==> src/rtl/fifo_wide2narrow_flush.sv <==
// Width-down-converting FIFO with flush.
// WR_WIDTH-bit words go in; RD_WIDTH-bit slices come out, least-significant slice first.
// A flush request discards all contents: one FLUSH cycle clears the pointers while
// holding off the producer, then one DONE cycle pulses flush_done.
module fifo_wide2narrow_flush #(
  parameter  int DEPTH    = 4,
  parameter  int WR_WIDTH = 32,
  parameter  int RD_WIDTH = 4,
  localparam int RATIO    = WR_WIDTH / RD_WIDTH,
  localparam int ADDR     = $clog2(DEPTH),
  localparam int LVL_W    = $clog2(DEPTH * RATIO + 1)
) (
  input  logic                clk,
  input  logic                rst,
  input  logic                wr,
  input  logic [WR_WIDTH-1:0] wr_data,
  input  logic                rd,
  output logic [RD_WIDTH-1:0] rd_data,
  output logic                vld_rd_data,
  output logic                full,
  output logic                empty,
  output logic [LVL_W-1:0]    level,
  input  logic                flush_req,
  output logic                flush_done
);

  localparam int SEL_W = (RATIO > 1) ? $clog2(RATIO) : 1;
  localparam logic [ADDR:0]    PTR_ONE  = (ADDR + 1)'(1);
  localparam logic [SEL_W-1:0] SEL_ONE  = SEL_W'(1);
  localparam logic [SEL_W-1:0] SEL_LAST = SEL_W'(RATIO - 1);

  typedef enum logic [1:0] {
    ST_IDLE  = 2'd0,
    ST_FLUSH = 2'd1,
    ST_DONE  = 2'd2
  } state_t;

  state_t r_state;
  state_t w_state_nxt;

  logic [ADDR:0]         r_wr_ptr;
  logic [ADDR:0]         r_rd_ptr;
  logic [SEL_W-1:0]      r_sel;
  logic [WR_WIDTH-1:0]   r_mem [DEPTH];
  logic [RD_WIDTH-1:0]   r_rd_data;
  logic                  r_vld_rd_data;
  logic                  r_flush_done;

  logic                  w_idle;
  logic                  w_flush_start;
  logic                  w_ptr_full;
  logic                  w_ptr_empty;
  logic                  w_wr_acc;
  logic                  w_rd_acc;
  logic                  w_sel_last;
  logic [ADDR:0]         w_used;
  logic [LVL_W-1:0]      w_level_ptr;
  logic [WR_WIDTH-1:0]   w_rd_word;

  // Occupancy is judged on the registered pointers only, so a same-cycle
  // read never opens room for a write and a same-cycle write never feeds a read.
  assign w_idle        = (r_state == ST_IDLE);
  assign w_flush_start = w_idle && flush_req;
  assign w_ptr_empty   = (r_wr_ptr == r_rd_ptr);
  assign w_ptr_full    = (r_wr_ptr[ADDR] != r_rd_ptr[ADDR]) &&
                         (r_wr_ptr[ADDR-1:0] == r_rd_ptr[ADDR-1:0]);
  assign w_wr_acc      = w_idle && !flush_req && wr && !w_ptr_full;
  assign w_rd_acc      = w_idle && !flush_req && rd && !w_ptr_empty;
  assign w_sel_last    = (r_sel == SEL_LAST);
  assign w_used        = r_wr_ptr - r_rd_ptr;
  assign w_level_ptr   = (LVL_W'(w_used) * LVL_W'(RATIO)) - LVL_W'(r_sel);
  assign w_rd_word     = r_mem[r_rd_ptr[ADDR-1:0]];

  // Flush state register.
  always_ff @(posedge clk or negedge rst) begin
    if (!rst) begin
      r_state <= ST_IDLE;
    end else begin
      r_state <= w_state_nxt;
    end
  end

  // Flush sequencing: IDLE -> FLUSH -> DONE -> IDLE; request sampled only in IDLE.
  always_comb begin
    w_state_nxt = r_state;
    case (r_state)
      ST_IDLE: begin
        if (flush_req) begin
          w_state_nxt = ST_FLUSH;
        end else begin
          w_state_nxt = ST_IDLE;
        end
      end
      ST_FLUSH: w_state_nxt = ST_DONE;
      ST_DONE:  w_state_nxt = ST_IDLE;
      default:  w_state_nxt = ST_IDLE;
    endcase
  end

  // Status flags: pointer-derived in IDLE, forced during the flush handshake.
  always_comb begin
    full  = w_ptr_full;
    empty = w_ptr_empty;
    level = w_level_ptr;
    case (r_state)
      ST_IDLE: begin
        full  = w_ptr_full;
        empty = w_ptr_empty;
        level = w_level_ptr;
      end
      ST_FLUSH: begin
        full  = 1'b1;
        empty = 1'b1;
        level = '0;
      end
      ST_DONE: begin
        full  = 1'b0;
        empty = 1'b1;
        level = '0;
      end
      default: begin
        full  = 1'b1;
        empty = 1'b1;
        level = '0;
      end
    endcase
  end

  // Pointer and slice-select update; a flush clears them on entry to FLUSH.
  always_ff @(posedge clk or negedge rst) begin
    if (!rst) begin
      r_wr_ptr <= '0;
      r_rd_ptr <= '0;
      r_sel    <= '0;
    end else if (w_flush_start || (r_state == ST_FLUSH)) begin
      r_wr_ptr <= '0;
      r_rd_ptr <= '0;
      r_sel    <= '0;
    end else begin
      if (w_wr_acc) begin
        r_wr_ptr <= r_wr_ptr + PTR_ONE;
      end
      if (w_rd_acc) begin
        if (w_sel_last) begin
          r_sel    <= '0;
          r_rd_ptr <= r_rd_ptr + PTR_ONE;
        end else begin
          r_sel    <= r_sel + SEL_ONE;
        end
      end
    end
  end

  // Storage array; intentionally not reset.
  always_ff @(posedge clk) begin
    if (w_wr_acc) begin
      r_mem[r_wr_ptr[ADDR-1:0]] <= wr_data;
    end
  end

  // Registered read slice and valid strobe; data holds when no read is accepted.
  always_ff @(posedge clk or negedge rst) begin
    if (!rst) begin
      r_rd_data     <= '0;
      r_vld_rd_data <= 1'b0;
    end else begin
      r_vld_rd_data <= w_rd_acc;
      if (w_rd_acc) begin
        r_rd_data <= w_rd_word[r_sel*RD_WIDTH +: RD_WIDTH];
      end
    end
  end

  // flush_done is high exactly while in DONE, i.e. the cycle after FLUSH.
  always_ff @(posedge clk or negedge rst) begin
    if (!rst) begin
      r_flush_done <= 1'b0;
    end else begin
      r_flush_done <= (r_state == ST_FLUSH);
    end
  end

  assign rd_data     = r_rd_data;
  assign vld_rd_data = r_vld_rd_data;
  assign flush_done  = r_flush_done;

endmodule

==> config.mk <==
export PLATFORM = asap7
export DESIGN_NAME = fifo_wide2narrow_flush
export DESIGN_NICKNAME = d
export VERILOG_FILES = /design/src/rtl/fifo_wide2narrow_flush.sv
export SDC_FILE = /design/constraint.sdc
export NUM_CORES = 1
export LEC_CHECK = 0
export BUFFER_PORTS_ARGS = -buffer_cell BUFx4_ASAP7_75t_R
export CAP_MARGIN = 20
export CORE_MARGIN = 1
export CORE_UTILIZATION = 61
export CORNER = BC
export DETAILED_ROUTE_END_ITERATION = 10
export GPL_TIMING_DRIVEN = 0
export PLACE_DENSITY = 0.89
export SLEW_MARGIN = 20
export SYNTH_ARGS = -nofsm -noshare
export SYNTH_HDL_FRONTEND = slang
export SYNTH_SLANG_ARGS = --single-unit
==> constraint.sdc <==
# times in ps, capacitances in fF
create_clock -name clk -period 320 [get_ports clk]
set_clock_uncertainty 15 [all_clocks]
set_input_delay 32 -clock clk [delete_from_list [all_inputs] [get_ports clk]]
set_output_delay 32 -clock clk [all_outputs]
set_load 0.5 [all_outputs]
# Word level (Yosys, flattened, before mapping)
# Memory sizes are Yosys's and may differ from the RTL's.
# Index checks and enable logic that the tools add are counted.
# totals
wordCells,51
out_inout_bits,14
ff_bits,17
ramBits,128
mem_count,1
input_bits,37
# classes
n_eq_ne,6
muxes,15
reduce_logical,16
shifts,1
n_addsub,5
# mem_list
memory,depth,width,rd,rd_clocked_by_memory_dff,wr,line,text
r_mem,4,32,1,0,1,44,logic [WR_WIDTH-1:0] r_mem [DEPTH];
# ops
operator,count
variable part select 32 x 6 -> 4 bit,1
2-to-1 mux 3 bit,8
adder 3 x 1 -> 3 bit (second input constant),3
logical AND 1 bit,7
2-to-1 mux 6 bit,1
nonzero test 2 bit,3
subtractor 6 x 3 -> 6 bit,1
2-to-1 mux 1 bit,4
case mux 2 bit (2 select lines),1
equality test 3 bit,1
equality test 3 bit (second input constant),1
zero test 1 bit,3
subtractor 3 bit,1
equality test 2 x 1 -> 1 bit (second input constant),1
equality test 2 bit,1
equality test 2 bit (second input constant),1
zero test 2 bit,1
case mux 1 bit (2 select lines),1
AND reduction 2 bit,1
logical OR 1 bit,1
!= test 1 bit,1

# Longest topological paths before layout
# Gate-level depths: netlist of the first run.
# logic_depth
word_depth,6
depth_mapped,8

# Least setup slack after synthesis of the first run
# OpenSTA, ideal clock, no wires.
# synth_path
path_type,register to output
start,register r_rd_ptr[1]
end,output level[5]
arrival_ps,191.5
slack_ps,81.5
required_ps,273.0
path_stages_with_launch,8
path_buffers,2
cell_sequence,DFFASRHQNx1 -> BUFx2 -> INVx1 -> BUFx3 -> FAx1 -> XNOR2x2 -> XNOR2x2 -> NOR2x1
# synth_between
elab_chain_cells,3
# synth_rtl
item,line,text
"start, declared",42,logic [ADDR:0] r_rd_ptr;
"start signal, assigned",146,r_rd_ptr <= r_rd_ptr + PTR_ONE;
subtractor 3 bit,70,assign w_used = r_wr_ptr - r_rd_ptr;
subtractor 6 x 3 -> 6 bit,71,assign w_level_ptr = (LVL_W'(w_used) * LVL_W'(RATIO)) - LVL_W'(r_sel);
2-to-1 mux 6 bit,105,case (r_state)
"end, declared",22,"output logic [LVL_W-1:0] level,"
# No other way between the ends.

# Worst setup path in the final report of the first run
# Ends and elaborated chain as after synthesis.

==> impl_metrics.ini, run 1 <==
[logic_synthesis]
synth.top_cells.by_count = NAND2x1, OA21x2, DFFHQNx1
synth_comb_area_leader = compound AO/OA/AOI/OAI gates
synth_fa_ha_area_share_pct = 0.2010
netlist_area_um2 = 101.6
synth_seq_area_share_pct = 42.72
ys_ff_latch = 144
yosysMostFrequentCell = NAND2x1
ys.flop_type = DFFHQNx1
postSynthCellCount = 770
synthSimpleGateAreaFrac_pct = 21.99
yosysUniqueCellTypes = 27
avgSynthCellArea_um2 = 0.1319
synth_xor_area_share_pct = 1.924
synth_async_sr_flop_share_pct = 11.11
yosysTopAreaCell = DFFHQNx1
yosys_warnings = 1
synth_compound_area_share_pct = 25.83
ys_top_cells_by_area = DFFHQNx1, NAND2x1, OA21x2, DFFASRHQNx1, OA211x2
synth.top_cell.area_share_pct = 36.75

[sta]
rsz0062_at_grt = no
hold_viol = 0
finalCritPeriodShare_pct = 97.07
setup_viol = 0
tightestPinTransition_ps = 68.17
slew_violations = 0
slew_headroom_pct = 78.70
fmax_ghz = 3.219
period_needed_ps = 310.6
setup_tns_ps = 0

[cells_and_area]
multi_input_area_um2 = 50.72
layout.nets = 965
final_cells = 1034
area_delta_synth_final_pct = 18.83
antenna_cells = 0
nFillCells = 768
layout.area.seq_um2 = 43.39
drive_gt1_share_pct = 48.62

[floorplan]
core-area_um2 = 163.1
die_y_um = 14.90
fp.dieW_um = 14.90
num_rows = 47
die_area_um2 = 222.1
initial_utilization_pct = 62.27
io_pins = 51

[route]
wl_m4_um = 266
m2Wirelength_um = 813
vias = 7588
viasPerCell = 7.338
wl_m3_um = 1204
routed_wl_um = 2331
first_iter_violations = 183
wl_per_cell_um = 2.254
ant_nets = 0
drc = 0
drt-pass1-iter-count = 4

[global_routing]
grt_remaining_overflow = 0
grt_pass1_vias = 7233
globalRouteTotalUtil_pct = 12.95
grt_pass1_wl_um = 3633
grt_max_degree = 17

[placed_design]
gp_congestion = 0.5786
dpl.hpwl_um = 1618
dpl.cell_count = 929
io_buffers = 50

[worst_hold_path]
min_path_type = input port to flip-flop

[clock_tree]
cts_tree = built
cts.clk_slew.worst_paths_ps = 14
cts-root-buf = BUFx4
insertion_delay_ps = 64
clock-sinks = 144
htree_num_levels = 4
cts_buffers = 17
clockBufferDepth = 2

[critical_path]
crit_chain = BUFx2 -> INVx3 -> FAx1 -> XNOR2x2 -> XNOR2x2 -> NOR2x1 -> BUFx4
startpoint_type = flip-flop
critPathMostFrequentCell = XNOR2x2
worstPathRequired_ps = 273
crit_slowest_cell = DFFASRHQNx1
critPathKind = flip-flop to primary output
worst_setup_path_end_kind = primary output
path_max_fanout = 16
worstPathArrival_ps = 264
slowest_delay_ps = 39

[outcome]
status = complete, no violations

[power_and_ir_drop]
peakVddDrop_v = 0.005936
leakage_nw = 81.35
power_density_nw_per_um2 = 20380
finalPower_mw = 2.460

[job]
maxCapViolCount = 0
## worst max-delay path: cells and delay by family (launching register included)
kind                       cells  cell delay [ps]
DFF                            1               39
adders and majority gates      1               29
and+or+nand+nor                1                7
buffers and inverters          3               73
xor gates and xnor gates       2               51
## sequential cells by signal (all words and copies together), names as in the netlist
name / count
flush_done: 1
r_mem: 128
r_rd_ptr: 3
r_sel: 3
r_state: 1
r_wr_ptr: 3
rd_data: 4
vld_rd_data: 1
## layer usage
metal / global-route usage [%] / vias to the layer above / part of all wire, %
M1: - / 2848 / -
M3: 27.71 / 564 / 52
M6: 0 / 0 / 0
M5: 3.027 / 0 / 1.9
M2: 29.14 / 4116 / 35
M7: 0 / - / 0
M4: 2.679 / 60 / 11
## metrics by stage
stage | cell area (µm²) | setup WS (ps) | utilization (%) | hold WS [ps]
after floorplan | 102.2 | 81.54 | - | 0.09650
after global placement | 110.1 | 41.62 | 67.49 | 26.55
after detailed placement | 110.1 | 38.87 | 67.49 | 26.49
after CTS | 120.5 | 0.9953 | 73.86 | 1.511
after global routing | 120.7 | 1.124 | 74.00 | 0.09941
final | 120.7 | 9.389 | 74.00 | 0.7374
## cells by family after synthesis
group	Yosys count
compound gates	239
xor+xnor	12
fa+ha+maj	1
buf+inv	120
flops	144
other cells	1
simple gates	253
## report_power, final
group / total [mW] / internal, mW / switching [mW]
registers: 1.13 / 0.975 / 0.159
clock network: 0.678 / 0.406 / 0.271
logic: 0.648 / 0.421 / 0.227
## final timing paths
kind                       slack [ps]    startpoint  depth (start not counted)            to
setup reg to reg                   60    flush_done                          7  r_mem[1][17]
min in group asynchronous          12           rst                          5      r_sel[0]
hold reg to reg                    30  r_mem[2][22]                          2  r_mem[2][22]
hold / removal                    0.7   wr_data[25]                          4  r_mem[3][25]
max in group asynchronous         262           rst                          5   r_wr_ptr[0]
setup / recovery                    9   r_rd_ptr[1]                          7      level[5]
## cell type report
class                   instances  share of cell area, %
multi-input cells             505                  42.03
flip-flops and latches        144                  35.95
repair buffers                124                  8.722
clock buffers                  25                  3.805
plain buffers                  52                  3.721
inverters                      67                  2.452
well taps                      94                  2.271
tie cells                      16                 0.5799
clock inverters                 7                 0.4711
## cells in the final DEF (no fill, tap or decap), drive strengths merged, types with 7 or more instances in the layout
cell type,netlist,layout
BUF,53,201
NAND2,181,181
OA21,153,153
DFFHQN,128,128
INV,67,74
OA211,51,51
OR2,16,16
DFFASRHQN,16,16
TIEHI,1,16
OAI21,15,15
AND3,14,14
OR4,13,13
AND2,12,12
NOR2,12,12
XNOR2,9,9
AO21,7,7
AO221,7,7
## timing repair
item	in CTS	in global routing
hold endpoints to repair	146	0
hold buffers	72	0
gates resized for setup	4	1
endpoints found under the setup margin	2	2
setup buffers	0	2
(Power assumes the default switching activity.)
==> run 2, diff against run 1 <==
--- a/config.mk
+++ b/config.mk
@@ -5,14 +5,15 @@
 export SDC_FILE = /design/constraint.sdc
 export NUM_CORES = 1
 export LEC_CHECK = 0
+export ABC_AREA = 1
 export BUFFER_PORTS_ARGS = -buffer_cell BUFx4_ASAP7_75t_R
 export CAP_MARGIN = 20
 export CORE_MARGIN = 1
-export CORE_UTILIZATION = 61
+export CORE_UTILIZATION = 65
 export CORNER = BC
 export DETAILED_ROUTE_END_ITERATION = 10
 export GPL_TIMING_DRIVEN = 0
-export PLACE_DENSITY = 0.89
+export PLACE_DENSITY = 0.93
 export SLEW_MARGIN = 20
 export SYNTH_ARGS = -nofsm -noshare
 export SYNTH_HDL_FRONTEND = slang
==> constraint.sdc (replaced) <==
# times in ps, capacitances in fF
create_clock -name clk -period 376 [get_ports clk]
set_clock_uncertainty 15 [all_clocks]
set_input_delay 37.6 -clock clk [delete_from_list [all_inputs] [get_ports clk]]
set_output_delay 37.6 -clock clk [all_outputs]
set_load 0.5 [all_outputs]
==> run 2 against run 1 <==
Total power up 16%. Sequential power down 15%. Core utilization up 0.28 points. First-iteration DRC count down 26%. Sequential share of layout area down 7.9 points. Global-route usage up 0.64 points. Combinational power up 100%. Die area up 24%. Critical path type unchanged. Critical path depth up 2. Synthesized cell count up 35%. Flip-flop and latch count unchanged. Register-to-register slack better by 45 ps.
==> impl_metrics.ini, run 2 <==
[logic_synthesis]
ys.flop_type = DFFHQNx1
synth_seq_area_share_pct = 31.39
synth_xor_area_share_pct = 0.8226
synth.top_cells.by_count = NAND2x1, NAND3x1, DFFHQNx1
ys_top_cells_by_area = DFFHQNx1, NAND3x1, NAND2x1, NAND2x2, OAI21x1
synthSimpleGateAreaFrac_pct = 42.31
yosys_warnings = 1
synth.top_cell.area_share_pct = 27.00
yosysTopAreaCell = DFFHQNx1
yosysUniqueCellTypes = 30
synth_fa_ha_area_share_pct = 0.1476
ys_ff_latch = 144
synth_compound_area_share_pct = 13.74
synth_comb_area_leader = simple AND/OR/NAND/NOR gates
synth_async_sr_flop_share_pct = 11.11
avgSynthCellArea_um2 = 0.1332
netlist_area_um2 = 138.2
postSynthCellCount = 1038
yosysMostFrequentCell = NAND2x1

[route]
vias = 9342
drt-pass1-iter-count = 4
drc = 0
ant_nets = 0
first_iter_violations = 135
wl_per_cell_um = 2.366
viasPerCell = 7.281
routed_wl_um = 3036

[sta]
setup_viol = 0
tightestPinTransition_ps = 104.7
period_needed_ps = 363.9
setup_tns_ps = 0
slew_headroom_pct = 67.29
slew_violations = 0
hold_viol = 0
finalCritPeriodShare_pct = 96.78
fmax_ghz = 2.748
worst_slack_ps = 12.11
rsz0062_at_grt = no

[global_routing]
grt_remaining_overflow = 0
grt_pass1_vias = 8686
grt_pass1_wl_um = 4676
grt_max_degree = 17
globalRouteTotalUtil_pct = 13.59

[job]
maxCapViolCount = 0

[placed_design]
dpl.hpwl_um = 2061
gp_congestion = 0.5848
io_buffers = 18
pre_cts_ws_ps = 77.82

[cells_and_area]
drive_gt1_share_pct = 29.99
area_delta_synth_final_pct = 11.70
layout.nets = 1202
mostFrequentLayoutCell = NAND2x1
antenna_cells = 0
final_cell_mix = NAND2x1, BUFx2, NAND3x1
nFillCells = 905
post-route-util_pct = 74.29
largest_reg_flops = 128

[critical_path]
worstPathRequired_ps = 323
critPathKind = flip-flop to primary output
crit_start = r_rd_ptr[0]
startpoint_type = flip-flop
worstPathArrival_ps = 311
path_max_fanout = 10
crit-reg2reg-launch = r_rd_ptr[0]
worst_setup_path_end_kind = primary output

[floorplan]
io_pins = 51
fp.dieW_um = 16.58
initial_utilization_pct = 66.51
die_y_um = 16.58
num_rows = 53
die_area_um2 = 275.0
core-area_um2 = 207.9

[power_and_ir_drop]
power_density_nw_per_um2 = 18510
peakVddDrop_v = 0.005774
leakage_nw = 100.1

[clock_tree]
cts.clk_slew.worst_paths_ps = 14
clock-sinks = 144
cts_setup_buffers = 0
cts_buffers = 17
htree_num_levels = 4
cts_tree = built
cts-root-buf = BUFx4
clockBufferDepth = 2
insertion_delay_ps = 64

[worst_hold_path]
min_path_type = input port to flip-flop
hold_path.startpoint = wr_data[1]

[outcome]
status = complete, no violations
-- run 2: cell count changes after synthesis, sizes merged, moves of 14 or more --
cell   previous run  this run
OA21            153        10
NAND3             0       133
NAND2           181       277
AO21              7        65
OAI21            15        70
BUF              53       104
OA211            51         0
NOR2             12        49
INV              67       101
AOI21             1        21
AND2             12        31
OR2              16         2
-- run 2: where the power goes --
part	switching [mW]	internal, mW
logic	0.784	0.525
registers	0.0835	0.880
clock network	0.242	0.344
total	1.11	1.75
-- run 2: cells by family after synthesis --
| logic type | after synthesis |
|---|---|
| flip-flops | 144 |
| other | 1 |
| AO/OA/AOI/OAI | 177 |
| AND/OR/NAND/NOR | 503 |
| buffers and inverters | 205 |
| XOR/XNOR | 7 |
| adder cells (fa/ha/maj) | 1 |
-- run 2: final timing paths --
kind,to,slack (ps),cells past startpoint
setup / recovery,level[5],12,9
min in group asynchronous,vld_rd_data,3,4
hold / removal,r_mem[0][1],0.3,4
hold reg to reg,r_mem[1][4],28,2
setup reg to reg,rd_data[2],105,9
max in group asynchronous,r_rd_ptr[2],323,4
-- run 2: stage by stage --
step                      total power, mW  instance area, µm²  hold WS (ps)  instances
after global routing                2.922               154.4        0.2128       1283
final                               2.858               154.4        0.2560       1283
after floorplan                     2.072               138.9         5.697       1053
after CTS                           2.845               154.4       0.04747       1283
after detailed placement            2.252               143.8         26.49       1177
after global placement              2.231               143.8         26.23       1177
-- run 2: what timing repair did --
action,CTS,global route
endpoints found under the setup margin,0,1
hold buffers,74,0
endpoints found under the hold margin,146,0
gates resized for setup,0,1
-- run 2: final cells by class --
type | instances | area (µm²) | share of cell area, %
sequential | 144 | 43.39 | 28.10
clock inverter | 6 | 0.5395 | 0.3494
tap | 106 | 3.091 | 2.002
timing repair buffer | 92 | 7.232 | 4.683
buffer | 104 | 11.58 | 7.497
inverter | 101 | 4.418 | 2.861
tie | 16 | 0.6998 | 0.4532
multi-input combinational | 688 | 78.83 | 51.05
clock buffer | 26 | 4.636 | 3.003
-- run 2: per-layer routing --
| layer | track usage (%) | share of wire [%] | wire, µm |
|---|---|---|---|
| M4 | 3.700 | 13 | 387 |
| M2 | 30.29 | 33 | 1008 |
| M5 | 2.753 | 2.1 | 64 |
| M3 | 28.94 | 52 | 1572 |
| M6 | 0 | 0.099 | 3 |
| M7 | 0 | 0 | 0 |
-- run 2: critical path, stage by stage (launching register included) --
cell	delay, ps
DFFASRHQNx1	51
BUFx2	30
BUFx2	38
NOR2x1	21
FAx1	22
XNOR2x2	30
INVx1	6
AND3x1	16
OA21x2	15
BUFx4	16
==> run 3, diff against run 2 <==
==> constraint.sdc (replaced) <==
# times in ps, capacitances in fF
create_clock -name clk -period 376 [get_ports clk]
set_clock_uncertainty 15 [all_clocks]
set_input_delay 18.8 -clock clk [delete_from_list [all_inputs] [get_ports clk]]
set_output_delay 18.8 -clock clk [all_outputs]
set_load 0.5 [all_outputs]
==> run 3 against run 2 <==
Via count is 5.9% higher. Critical path type unchanged. Core utilization is 2.8 points higher. Critical endpoint unchanged. Flip-flop and latch count stayed put.
==> impl_metrics.ini, run 3 (synthesis gave the netlist of run 2 again) <==
[cells_and_area]
final_cell_mix = BUFx2, NAND2x1, NAND3x1
fin_area_um2 = 160.2
mostFrequentLayoutCell = BUFx2
area_delta_synth_final_pct = 15.90
drive_gt1_share_pct = 34.45
post-route-util_pct = 77.08
layout.nets = 1282
antenna_cells = 0
nFillCells = 837
final_cells = 1363
largest_reg_flops = 128

[route]
routed_wl_um = 3322
wl_m4_um = 445
ant_nets = 0
vias = 9893
m2Wirelength_um = 1034
wl_m3_um = 1725
wl_per_cell_um = 2.437
drc = 0
drt-pass1-iter-count = 6
first_iter_violations = 162
viasPerCell = 7.258

[sta]
period_needed_ps = 349.0
finalCritPeriodShare_pct = 92.83
slew_violations = 0
fmax_ghz = 2.865
hold_viol = 0
tightestPinTransition_ps = 105.2
setup_viol = 0
rsz0062_at_grt = no
setup_tns_ps = 0
slew_headroom_pct = 67.11

[clock_tree]
cts_setup_buffers = 0
cts_tree = built
insertion_delay_ps = 64
cts_buffers = 17
clock-sinks = 144
clockBufferDepth = 2
cts.clk_slew.worst_paths_ps = 14
cts-root-buf = BUFx4
cts_resized = 0
htree_num_levels = 4
cts_hold_buffers = 154

[floorplan]
core-area_um2 = 207.9
fp.dieW_um = 16.58
io_pins = 51
initial_utilization_pct = 66.51
num_rows = 53
die_area_um2 = 275.0
die_y_um = 16.58

[power_and_ir_drop]
switchingPower_mw = 1.132
power_density_nw_per_um2 = 18100
peakVddDrop_v = 0.007472
cellInternalPower_mw = 1.767
leakage_nw = 105.6
clockPowerShare_pct = 20.3
swShare_pct = 39.05
p_comb_share_pct = 46.4
p_seq_share_pct = 33.3

[critical_path]
startpoint_type = flip-flop
slowest_delay_ps = 43
critPathTopFamily = buffers and inverters
crit_slowest_cell = DFFASRHQNx1
critPathMostFrequentCell = INVx1
path_max_fanout = 10
worstPathRequired_ps = 342
worstPathArrival_ps = 315
critPathKind = flip-flop to primary output
crit_chain = BUFx6f -> INVx1 -> BUFx2 -> FAx1 -> XNOR2x2 -> INVx1 -> AND3x1 -> OA21x2 -> BUFx4
crit_buf_inv = 5
worst_setup_path_end_kind = primary output

[global_routing]
grt_remaining_overflow = 0
globalRouteTotalUtil_pct = 14.79
grt_pass1_wl_um = 5098
grt_max_degree = 17
grt_pass1_vias = 9480

[worst_hold_path]
min_path_type = input port to flip-flop

[placed_design]
place_area_um2 = 143.8
dpl.cell_count = 1177
dpl.hpwl_um = 2061
io_buffers = 18
gp_congestion = 0.5848

[job]
maxCapViolCount = 0

[outcome]
status = complete, no violations
==> run 3: cell count changes in the layout (fill, tap and decap cells not counted) <==
cell   change
BUFx3      -1
BUFx2     +81
==> run 3: tightest hold or removal path, cell delays in order <==
cell	delay [ps]
BUFx2	10
BUFx2	12
BUFx2	12
BUFx2	18
NAND3x1	13
NAND2x1	6
==> run 3: path summary, 6_finish.rpt <==
check	startpoint	end	slack (ps)	cells past startpoint
min in group asynchronous	rst	vld_rd_data	7	6
max in group asynchronous	rst	rd_data[0]	318	6
worst max register to register	r_wr_ptr[1]	r_mem[1][7]	98	12
worst max-delay path	r_rd_ptr[1]	level[5]	27	9
worst min-delay path	wr_data[11]	r_mem[1][11]	0.7	6
worst min register to register	r_mem[1][4]	r_mem[1][4]	28	2
==> run 3: through the flow <==
step	setup slack [ps]	total power, mW	hold slack, ps
6_report	26.97	2.900	0.6968
5_1_grt	17.32	2.959	0.8754
4_1_cts	29.87	2.870	0.04407
3_5_place_dp	96.62	2.252	13.02
3_3_place_gp	99.68	2.231	13.07
2_1_floorplan	133.7	2.072	-13.10
==> run 3: power by group through the flow <==
stage | logic, mW | clock network [mW] | registers [mW]
6_report | 1.35 | 0.589 | 0.966
5_1_grt | 1.39 | 0.601 | 0.972
4_1_cts | 1.32 | 0.583 | 0.963
3_5_place_dp | 1.27 | 0 | 0.979
3_3_place_gp | 1.26 | 0 | 0.976
2_1_floorplan | 1.10 | 0 | 0.970
==> run 3: final cells by class <==
cell class | instances | area (µm²) | share of cell area [%]
Multi-Input combinational cell | 688 | 78.83 | 49.20
Sequential cell | 144 | 43.39 | 27.08
Timing Repair Buffer | 172 | 13.06 | 8.153
Buffer | 104 | 11.56 | 7.216
Clock buffer | 26 | 4.636 | 2.894
Inverter | 101 | 4.418 | 2.757
Tap cell | 106 | 3.091 | 1.929
Tie cell | 16 | 0.6998 | 0.4368
Clock inverter | 6 | 0.5395 | 0.3367
==> run 3: per-layer routing <==
metal / share of wire [%] / track usage [%] / up-vias
M7: 0 / 0 / -
M6: 0 / 0 / 0
M5: 3.5 / 3.962 / 0
M4: 13 / 4.178 / 112
M3: 52 / 32.01 / 808
M2: 31 / 31.33 / 5329
M1: - / - / 3644
